[src/rtl/ws2801_driver_if.sv]
`default_nettype none
// ============================================================================
//  Module      : ws2801_driver_if
//  Description : Frame request/status, color-memory read port and LED chain
//                pins shared by the WS2801 driver and its environment.
//  Revision    : 1.0  initial release
// ============================================================================
interface ws2801_driver_if #(
  parameter int LEDS = 50
);
  localparam int ADDR_W = (LEDS > 1) ? $clog2(LEDS) : 1;

  logic              start;    // request one frame
  logic [ADDR_W-1:0] rd_addr;  // LED index presented to the color memory
  logic [23:0]       rd_data;  // {R, G, B}, valid one cycle after rd_addr
  logic              sdo;      // serial data to LED 0
  logic              cko;      // serial clock to LED 0
  logic              busy;     // frame in progress
  logic              done;     // one-cycle pulse after the latch gap

  // Environment side: requests frames and answers memory reads.
  modport master (
    output start,
    output rd_data,
    input  rd_addr,
    input  sdo,
    input  cko,
    input  busy,
    input  done
  );

  // Driver side.
  modport slave (
    input  start,
    input  rd_data,
    output rd_addr,
    output sdo,
    output cko,
    output busy,
    output done
  );
endinterface
`default_nettype wire

[src/rtl/ws2801_driver.sv]
`default_nettype none
// ============================================================================
//  Module      : ws2801_driver
//  Description : Streams one frame of 24-bit colors, read from a synchronous
//                color memory, onto a WS2801 SDI/CKI chain, then holds CKI low
//                for the latch gap and pulses done.
//  Revision    : 1.0  initial release
// ============================================================================
module ws2801_driver #(
  parameter int LEDS         = 50,
  parameter int CLK_DIV      = 4,
  parameter int LATCH_CYCLES = 25000
) (
  input wire             clk,
  input wire             rst,
  ws2801_driver_if.slave bus
);

  localparam int ADDR_W = (LEDS > 1) ? $clog2(LEDS) : 1;
  localparam int PH_W   = $clog2(CLK_DIV + 1);
  localparam int LAT_W  = $clog2(LATCH_CYCLES + 1);

  localparam logic [ADDR_W-1:0] LAST_IDX = ADDR_W'(LEDS - 1);
  localparam logic [ADDR_W-1:0] IDX_ONE  = ADDR_W'(1);
  localparam logic [PH_W-1:0]   PH_MAX   = PH_W'(CLK_DIV);
  localparam logic [PH_W-1:0]   PH_ONE   = PH_W'(1);
  localparam logic [LAT_W-1:0]  LAT_MAX  = LAT_W'(LATCH_CYCLES);
  localparam logic [LAT_W-1:0]  LAT_ONE  = LAT_W'(1);
  localparam logic [4:0]        LAST_BIT = 5'd23;

  typedef enum logic [1:0] {
    IDLE  = 2'd0,
    FETCH = 2'd1,
    SHIFT = 2'd2,
    LATCH = 2'd3
  } state_t;

  state_t            r_state;
  logic [ADDR_W-1:0] r_idx;         // current LED, doubles as the read address
  logic              r_fetch_2nd;   // second FETCH cycle: memory data is valid
  logic [23:0]       r_shreg;       // bit 23 is the bit currently on sdo
  logic [PH_W-1:0]   r_phase;       // cycles elapsed in the current cko half
  logic [4:0]        r_bit_cnt;     // bit index within the current LED
  logic [LAT_W-1:0]  r_latch_cnt;   // cycles elapsed in the latch gap
  logic              r_sdo;
  logic              r_cko;
  logic              r_busy;
  logic              r_done;

  assign bus.rd_addr = r_idx;
  assign bus.sdo     = r_sdo;
  assign bus.cko     = r_cko;
  assign bus.busy    = r_busy;
  assign bus.done    = r_done;

  // Frame sequencer: fetch a color, shift its 24 bits out, repeat per LED, then
  // hold the chain clock low long enough for every LED to latch.
  always_ff @(posedge clk or posedge rst) begin
    if (rst) begin
      r_state     <= IDLE;
      r_idx       <= '0;
      r_fetch_2nd <= 1'b0;
      r_shreg     <= '0;
      r_phase     <= PH_ONE;
      r_bit_cnt   <= '0;
      r_latch_cnt <= LAT_ONE;
      r_sdo       <= 1'b0;
      r_cko       <= 1'b0;
      r_busy      <= 1'b0;
      r_done      <= 1'b0;
    end else begin
      r_done <= 1'b0;
      unique case (r_state)
        IDLE: begin
          if (bus.start) begin
            r_state     <= FETCH;
            r_idx       <= '0;
            r_fetch_2nd <= 1'b0;
            r_busy      <= 1'b1;
          end
        end

        FETCH: begin
          // The address went out on entry; data shows up one cycle later.
          if (!r_fetch_2nd) begin
            r_fetch_2nd <= 1'b1;
          end else begin
            r_shreg   <= bus.rd_data;
            r_sdo     <= bus.rd_data[23];
            r_cko     <= 1'b0;
            r_phase   <= PH_ONE;
            r_bit_cnt <= '0;
            r_state   <= SHIFT;
          end
        end

        SHIFT: begin
          if (r_phase != PH_MAX) begin
            r_phase <= r_phase + PH_ONE;
          end else begin
            r_phase <= PH_ONE;
            if (!r_cko) begin
              // Data has been settled for a full half period: raise the clock.
              r_cko <= 1'b1;
            end else begin
              r_cko <= 1'b0;
              if (r_bit_cnt != LAST_BIT) begin
                // Rotating keeps the register full; only bit 23 is ever used.
                r_bit_cnt <= r_bit_cnt + 5'd1;
                r_shreg   <= {r_shreg[22:0], r_shreg[23]};
                r_sdo     <= r_shreg[22];
              end else if (r_idx != LAST_IDX) begin
                // sdo keeps the last bit while the next color is fetched.
                r_idx       <= r_idx + IDX_ONE;
                r_fetch_2nd <= 1'b0;
                r_state     <= FETCH;
              end else begin
                r_sdo       <= 1'b0;
                r_latch_cnt <= LAT_ONE;
                r_state     <= LATCH;
              end
            end
          end
        end

        LATCH: begin
          if (r_latch_cnt == LAT_MAX) begin
            r_state <= IDLE;
            r_busy  <= 1'b0;
            r_done  <= 1'b1;
          end else begin
            r_latch_cnt <= r_latch_cnt + LAT_ONE;
          end
        end

        default: begin
          r_state <= IDLE;
        end
      endcase
    end
  end

endmodule
`default_nettype wire

[src/flat_wrapper.sv]
// flat-port wrapper written by rule: the top's interface ports become plain ports
module ws2801_driver_flat 
#(
  parameter int LEDS         = 50,
  parameter int CLK_DIV      = 4,
  parameter int LATCH_CYCLES = 25000
)
  (clk, rst, bus_start, bus_rd_data, bus_rd_addr, bus_sdo, bus_cko, bus_busy, bus_done);
  ws2801_driver_if #(.LEDS(LEDS)) bus_i ();
  input wire clk;
  input wire rst;
  input wire logic [$bits(bus_i.start)-1:0] bus_start;
  input wire logic [$bits(bus_i.rd_data)-1:0] bus_rd_data;
  output wire logic [$bits(bus_i.rd_addr)-1:0] bus_rd_addr;
  output wire logic [$bits(bus_i.sdo)-1:0] bus_sdo;
  output wire logic [$bits(bus_i.cko)-1:0] bus_cko;
  output wire logic [$bits(bus_i.busy)-1:0] bus_busy;
  output wire logic [$bits(bus_i.done)-1:0] bus_done;
  assign bus_i.start = bus_start;
  assign bus_i.rd_data = bus_rd_data;
  assign bus_rd_addr = bus_i.rd_addr;
  assign bus_sdo = bus_i.sdo;
  assign bus_cko = bus_i.cko;
  assign bus_busy = bus_i.busy;
  assign bus_done = bus_i.done;
  ws2801_driver #(.LEDS(LEDS), .CLK_DIV(CLK_DIV), .LATCH_CYCLES(LATCH_CYCLES)) u_core (.clk(clk), .rst(rst), .bus(bus_i));
endmodule
[config.mk]
export PLATFORM = ihp-sg13g2
export DESIGN_NAME = ws2801_driver_flat
export DESIGN_NICKNAME = d
export VERILOG_FILES = /design/src/rtl/ws2801_driver_if.sv /design/src/rtl/ws2801_driver.sv /design/src/flat_wrapper.sv
export SDC_FILE = /design/constraint.sdc
export NUM_CORES = 1
export LEC_CHECK = 0
export ABC_CLOCK_PERIOD_IN_PS = 2000
export BUFFER_PORTS_ARGS = -buffer_cell sg13g2_buf_2
export CAP_MARGIN = 10
export CORE_MARGIN = 24
export CORE_UTILIZATION = 45
export DETAILED_ROUTE_END_ITERATION = 8
export PLACE_DENSITY = 0.62
export SLEW_MARGIN = 20
export SYNTH_ARGS = -nofsm -noshare
export SYNTH_HDL_FRONTEND = slang
export SYNTH_SLANG_ARGS = --single-unit
[constraint.sdc]
create_clock -name clk -period 2 [get_ports clk]
set_input_delay 0.2 -clock clk [delete_from_list [all_inputs] [get_ports clk]]
set_output_delay 0.2 -clock clk [all_outputs]
set_load 0.02 [all_outputs]
==> run summary, run 1 <==
most common cell after layout, fill and taps aside - dfrbpq_1
VDD IR max - 5317 uV
DR iter-0 viols - 149
Metal4 wire length - 188 um
max-fanout violation count - 1
critical path, cell by cell - nor2b_1, nand4_1, nor4_1, buf_2, o21ai_1, nand3_1
launching point of the worst reg2reg path - u_core.bus.rd_addr[0]$_DFFE_PP0P_
Mapped Nets - 379
Die W - 164.6 um
top cell type's share of synthesized area - 48.09%
H-tree depth - 4
pin count of the biggest net entering global routing - 17
CTS tree - built
Worst Tran Pin Value - 0.5061 ns
Setup TNS Final - 0 ns
placed insts - 403
commonest cells after routing, fill and taps aside - dfrbpq_1 (60), mux2_1 (50), nand3_1 (43)
Leak - 425.6 nW
Metal3 Wirelength - 5292 um
Internal Power - 2.219 mW
Core Util, Final - 52.34%
RR Endpoint - u_core.r_latch_cnt[4]$_DFFE_PP0P_
Slew Viols, Final - 0
synthesized area per cell - 17.37 um2
CP max-delay cell - nor4_1
Power Total - 2.583 mW
Max Clk Rate - 0.6055 GHz
die area - 0.02708 mm2
Worst EP arrival - 1.85 ns
drt pass-1 iters - 4
IO Pins - 37
Tot GR Track Use - 5.700%
Hold Vio Cnt, Final - 0
Post-Route WL - 10860 um
DP Worst Slack - 0.3637 ns
Sw Share - 14.10%
crit path to - u_core.r_latch_cnt[4]$_DFFE_PP0P_
final period utilization - 82.58%
# Taps - 0
unrepaired setup endpoints after global routing - no
core box area - 0.01317 mm2
Starting Density - 46.40%
clk buf depth - 2
FF+latch count, synth - 60
CTS Buf Count - 17
DR WL/cell - 25.60 um
Seq. cell area - 0.002939 mm2
Setup crit start kind - flip-flop
critical path depth - 6
P per Cell Area - 374.7 mW/mm2
CTS resizes - 0
CP Class - flip-flop to flip-flop
library cells used by synthesis - 30
Max stage delay on crit path - 0.47 ns
clock transition at the registers of the reported paths - 0.03 ns
Slew HR - 79.82%
critical path buffer and inverter count - 1
Syn. warnings - 1
number of global-route vias before repair - 2875
die height - 164.6 um
clk_skew - 0.003983 ns
R2R Setup Slk - 0.35 ns
post-synthesis sequential area ratio - 48.09%
failing checks - fanout limit
placed instance area - 0.006481 mm2
CP startpoint - u_core.bus.rd_addr[0]$_DFFE_PP0P_
via count - 2772
Post-Layout Cell Count - 424
Metal2 wire length - 5374 um
drc violations - 0
Antenna diodes - 0
root buffer selected by CTS - buf_4
CP top delay family - simple AND/OR/NAND/NOR gates
area of the multi-input gates - 0.002876 mm2
grt total ovfl - 0
cts-stage hold buffer count - 0
number of max-cap violations - 0
Post-DP HPWL - 8081 um
Via density - 6.538
clk sinks - 60
Yosys top cell by area - dfrbpq_1
Setup WS post-layout - 0.3484 ns
min Tclk post-route - 1.652 ns
Setup-failing EPs final - 0
FF-to-FF path depth - 6
initial antenna violation count - 0
Worst Path Required - 2.20 ns
clock network latency to the later pin of the worst-skew pair - 0.32 ns
Final nets - 449
Layout area overhead - 12.79%
share of power burned in the clock network - 36.7%
synth top area cells - dfrbpq_1 (48%), mux2_1 (15%), nand3_1 (6.4%)
FP Rows - 30
combinational share of power - 1.5%
NetSw - 0.3644 mW
synthesized area - 0.006113 mm2
Post-DRT Antenna Nets - 0
Hold WS - 0.1444 ns
Gate Count Post-Synth - 352
share of layout cells above drive strength 1 - 14.15%
endpoint type of the worst setup path - flip-flop
post-CTS setup buffer count - 0
fill cell count - 765
CP max FO - 7
gpl congestion - 0.4778
PortBufs - 36
first-pass GRT wire length - 17660 um
register share of total power - 61.8%
outcome - complete, but fails checks
Hold/Removal Path Class - input pin to flip-flop
final instance area - 0.006895 mm2
cell type report:
type                            instances  share of cell area (%)
Multi-Input combinational cell        258                   41.71
Clock buffer                           17                   5.684
Clock inverter                          4                  0.3158
Inverter                               16                   1.263
Timing Repair Buffer                   69                   8.395
Sequential cell                        60                   42.63
worst min-delay path, cell delays in order:
cell and delay (ns):
buf_2 0.08, a21oi_1 0.09, o21ai_1 0.06
kinds of logic after synthesis:
group / Yosys count / share of synthesized area [%]
and+or+nand+nor: 148 / 22.74
muxes: 50 / 14.84
DFF: 60 / 48.09
AOI/OAI and AO/OA: 59 / 9.229
xor gates and xnor gates: 1 / 0.2375
buffers and inverters: 34 / 4.868
synth_stat cells (all sizes together):
cell and count:
nand3b 5, mux2 50, buf 18, a22oi 4, dfrbpq 60, nor3 9, a21oi 11, or2 3
a21o 3, nand2b 8, or3 3, nor2b 7, a221oi 2, nand4 11, o21ai 39, xor2 1
and3 3, and2 8, and4 3, nor4 10, inv 16, nor2 14, nand2 21, nand3 43
how the worst min path moves through the flow:
stage | start | to | slack, ns | depth (start not counted)
6_report | bus_start | u_core.bus.busy$_DFFE_PP0P_ | 0.14 | 3
3_5_place_dp | u_core.r_phase[2]$_DFFE_PP0P_ | u_core.r_phase[2]$_DFFE_PP0P_ | 0.29 | 1
2_1_floorplan | u_core.r_phase[2]$_DFFE_PP0P_ | u_core.r_phase[2]$_DFFE_PP0P_ | 0.27 | 1
4_1_cts | bus_start | u_core.bus.busy$_DFFE_PP0P_ | 0.12 | 3
3_3_place_gp | u_core.bus.cko$_DFFE_PP0P_ | u_core.r_bit_cnt[0]$_DFFE_PP0P_ | 0.28 | 2
5_1_grt | bus_start | u_core.bus.busy$_DFFE_PP0P_ | 0.12 | 3
power by group through the flow:
| stage | registers [mW] | clock network, mW | logic (mW) |
|---|---|---|---|
| 6_report | 1.60 | 0.949 | 0.0376 |
| 5_1_grt | 1.59 | 1.02 | 0.0418 |
| 4_1_cts | 1.60 | 0.969 | 0.0384 |
| 3_5_place_dp | 1.61 | 0 | 0.0381 |
| 3_3_place_gp | 1.61 | 0 | 0.0385 |
| 2_1_floorplan | 1.61 | 0 | 0.0113 |
metal layers:
metal   part of all wire [%]  GRT usage, %  vias to the layer above
Metal4                   1.7             0                        0
Metal5                     0             0                        -
Metal3                    49         9.838                       53
Metal2                    50         13.33                     1263
Metal1                     -             -                     1456
registers in the layout, indices dropped and copies added, names as in the netlist:
name and flops:
u_core.bus.busy 1, u_core.r_state 2, u_core.r_latch_cnt 15, u_core.r_bit_cnt 5, u_core.r_phase 3, u_core.bus.sdo 1
u_core.bus.cko 1, u_core.bus.rd_addr 6, u_core.r_fetch_2nd 1, u_core.bus.done 1, u_core.r_shreg 24
(Power assumes the default switching activity.)
==> inputs of run 2 (changes only) <==
--- a/config.mk
+++ b/config.mk
@@ -5,13 +5,14 @@
 export SDC_FILE = /design/constraint.sdc
 export NUM_CORES = 1
 export LEC_CHECK = 0
-export ABC_CLOCK_PERIOD_IN_PS = 2000
+export ABC_AREA = 1
+export ABC_CLOCK_PERIOD_IN_PS = 1420
 export BUFFER_PORTS_ARGS = -buffer_cell sg13g2_buf_2
 export CAP_MARGIN = 10
 export CORE_MARGIN = 24
 export CORE_UTILIZATION = 45
 export DETAILED_ROUTE_END_ITERATION = 8
-export PLACE_DENSITY = 0.62
+export PLACE_DENSITY = 0.65
 export SLEW_MARGIN = 20
 export SYNTH_ARGS = -nofsm -noshare
 export SYNTH_HDL_FRONTEND = slang
==> constraint.sdc (replaced) <==
create_clock -name clk -period 1.42 [get_ports clk]
set_input_delay 0.142 -clock clk [delete_from_list [all_inputs] [get_ports clk]]
set_output_delay 0.142 -clock clk [all_outputs]
set_load 0.02 [all_outputs]
==> run summary, run 2 <==
synthesized area per cell - 14.78 um2 (was 17.37 um2)
outcome - complete, but fails checks (unchanged)
Leak - 383.5 nW (was 425.6 nW)
Yosys top cell by area - dfrbpq_1 (unchanged)
Max stage delay on crit path - 0.21 ns (was 0.47 ns)
root buffer selected by CTS - buf_4 (unchanged)
most common cell after layout, fill and taps aside - dfrbpq_1 (unchanged)
synthesized area - 0.005706 mm2 (was 0.006113 mm2)
top cell type's share of synthesized area - 51.51% (was 48.09%)
Post-Route WL - 9744 um (was 10860 um)
Worst Tran Pin Value - 0.2559 ns (was 0.5061 ns)
clock network latency to the later pin of the worst-skew pair - 0.33 ns (was 0.32 ns)
die area - 0.02580 mm2 (was 0.02708 mm2)
commonest cells after routing, fill and taps aside - dfrbpq_1 (60), inv_1 (58), nand2_1 (55) (was dfrbpq_1 (60), mux2_1 (50), nand3_1 (43))
Final nets - 505 (was 449)
drt pass-1 iters - 4 (unchanged)
max reg flops - 24 (unchanged)
Tot GR Track Use - 5.354% (was 5.700%)
Top FF cell, synth - dfrbpq_1 (unchanged)
critical path buffer and inverter count - 2 (was 1)
CP max FO - 4 (was 7)
DP Worst Slack - 0.04741 ns (was 0.3637 ns)
Worst Path Required - 1.63 ns (was 2.20 ns)
CTS Buf Count - 17 (unchanged)
drc violations - 0 (unchanged)
Mapped Nets - 413 (was 379)
first-pass GRT wire length - 15820 um (was 17660 um)
Worst EP arrival - 1.55 ns (was 1.85 ns)
Layout area overhead - 17.46% (was 12.79%)
Slew HR - 89.80% (was 79.82%)
most used cell along the critical path - nand2_2
top-count cell post-synth - dfrbpq_1 (unchanged)
VDD IR max - 4605 uV (was 5317 uV)
via count - 2704 (was 2772)
CP top delay family - simple AND/OR/NAND/NOR gates (unchanged)
Setup TNS Final - 0 ns (unchanged)
Antenna diodes - 0 (unchanged)
critical path, cell by cell - nand2_2, nor2_2, nand2_2, nand2_1, nand3_1, nor2b_2, inv_1, nor3_2, buf_2, nand4_1, nand2b_1 (was nor2b_1, nand4_1, nor4_1, buf_2, o21ai_1, nand3_1)
Syn. warnings - 1 (unchanged)
FP Rows - 29 (was 30)
failing checks - fanout limit (unchanged)
DR WL/cell - 20.30 um (was 25.60 um)
share of layout cells above drive strength 1 - 17.29% (was 14.15%)
Starting Density - 46.35% (was 46.40%)
clk_skew - 0.006157 ns (was 0.003983 ns)
library cells used by synthesis - 27 (was 30)
CP max-delay cell - dfrbpq_1 (was nor4_1)
FF+latch count, synth - 60 (unchanged)
CP Class - flip-flop to flip-flop (unchanged)
Max Clk Rate - 0.7433 GHz (was 0.6055 GHz)
register name with the most flops - u_core.r_shreg (unchanged)
Post-DP HPWL - 7514 um (was 8081 um)
initial antenna violation count - 0 (unchanged)
die height - 160.6 um (was 164.6 um)
Die W - 160.6 um (was 164.6 um)
P per Cell Area - 549.7 mW/mm2 (was 374.7 mW/mm2)
Slew Viols, Final - 0 (unchanged)
Via density - 5.633 (was 6.538)
core box area - 0.01231 mm2 (was 0.01317 mm2)
DR iter-0 viols - 126 (was 149)
clock transition at the registers of the reported paths - 0.03 ns (about the same)
Hold Vio Cnt, Final - 0 (unchanged)
unrepaired setup endpoints after global routing - yes (was no)
grt total ovfl - 0 (unchanged)
gpl congestion - 0.4866 (was 0.4778)
pin count of the biggest net entering global routing - 17 (unchanged)
synth top area cells - dfrbpq_1 (52%), nand2_1 (7.4%), o21ai_1 (7.2%) (was dfrbpq_1 (48%), mux2_1 (15%), nand3_1 (6.4%))
clk buf depth - 2 (unchanged)
list of most frequent post-synthesis cells - dfrbpq_1 (60), nand2_1 (58), inv_1 (55) (was dfrbpq_1 (60), mux2_1 (50), nand3_1 (43))
Setup WS post-layout - 0.07467 ns (was 0.3484 ns)
Hold/Removal Path Class - input pin to flip-flop (unchanged)
max-fanout violation count - 1 (unchanged)
clk sinks - 60 (unchanged)
final period utilization - 94.74% (was 82.58%)
post-synthesis sequential area ratio - 51.51% (was 48.09%)
Post-DRT Antenna Nets - 0 (unchanged)
endpoint type of the worst setup path - flip-flop (unchanged)
CTS tree - built (unchanged)
# Taps - 0 (unchanged)
PortBufs - 36 (unchanged)
Setup crit start kind - flip-flop (unchanged)
IO Pins - 37 (unchanged)
number of global-route vias before repair - 2730 (was 2875)
Setup-failing EPs final - 0 (unchanged)
cts-stage hold buffer count - 0 (unchanged)
min Tclk post-route - 1.345 ns (was 1.652 ns)
Gate Count Post-Synth - 386 (was 352)
number of max-cap violations - 0 (unchanged)
H-tree depth - 4 (unchanged)
[run 2: routing by layer]
layer   routed length, um  GRT usage (%)  share of wire [%]  vias up
Metal5                 11              0               0.11        -
Metal4                146              0                1.5        6
Metal3               4093          8.448                 42       34
Metal2               5493          13.53                 56     1179
Metal1                  -              -                  -     1485
[run 2: final cells by class]
type                    instances  area [um2]
multi-input cells             252        2275
clock buffers                  17       391.9
repair buffers                 88       733.0
flip-flops and latches         60        2939
inverters                      59       341.1
fillers                       716        5610
clock inverters                 4       21.77
[run 2: path summary, 6_finish.rpt]
kind | startpoint | to | slack [ns] | cells past startpoint
worst min-delay path | bus_rd_data[6] | u_core.r_shreg[6]$_DFFE_PP0P_ | 0.05 | 3
min in group asynchronous | rst | u_core.r_latch_cnt[11]$_DFFE_PP0P_ | 0.13 | 2
worst max-delay path | u_core.r_bit_cnt[0]$_DFFE_PP0P_ | u_core.bus.rd_addr[5]$_DFFE_PP0P_ | 0.07 | 11
max in group asynchronous | rst | u_core.r_state[1]$_DFFE_PP0P_ | 0.86 | 4
worst max register to register | u_core.r_bit_cnt[0]$_DFFE_PP0P_ | u_core.bus.rd_addr[5]$_DFFE_PP0P_ | 0.07 | 11
worst min register to register | u_core.r_shreg[6]$_DFFE_PP0P_ | u_core.r_shreg[6]$_DFFE_PP0P_ | 0.29 | 2
[run 2: metrics by stage]
step | utilization, % | power [mW] | instances | cell area, um2 | hold WS, ns
floorplan | - | 2.339 | 386 | 5706 | 0.2646
global placement | 50.29 | 2.383 | 452 | 6193 | 0.2760
detailed placement | 50.29 | 2.385 | 452 | 6193 | 0.2800
CTS | 53.65 | 3.714 | 473 | 6606 | 0.03363
global route | 54.44 | 3.810 | 480 | 6702 | 0.01850
finish | 54.44 | 3.684 | 480 | 6702 | 0.04524
[run 2: tightest hold or removal path, cell delays in order]
cell and delay (ns):
buf_2 0.06, o21ai_1 0.09, o21ai_1 0.05
[run 2: repair_timing]
item                                    CTS  global route
setup buffers                             0             7
gates resized for setup                   0            15
endpoints found under the setup margin    0            48
[run 2: power breakdown]
part / internal (mW) / total [mW] / switching (mW)
clock network: 0.854 / 1.32 / 0.464
logic: 0.0460 / 0.0976 / 0.0515
registers: 2.26 / 2.27 / 0.00802
[run 2: cells by family (layout without fill, tap and decap cells)]
logic type / after synthesis / count (layout) / synth area share (%)
and+or+nand+nor: 153 / 153 / 21.88
AOI/OAI and AO/OA: 88 / 88 / 14.18
buffers and inverters: 74 / 168 / 8.935
DFF: 60 / 60 / 51.51
muxes: 11 / 11 / 3.498
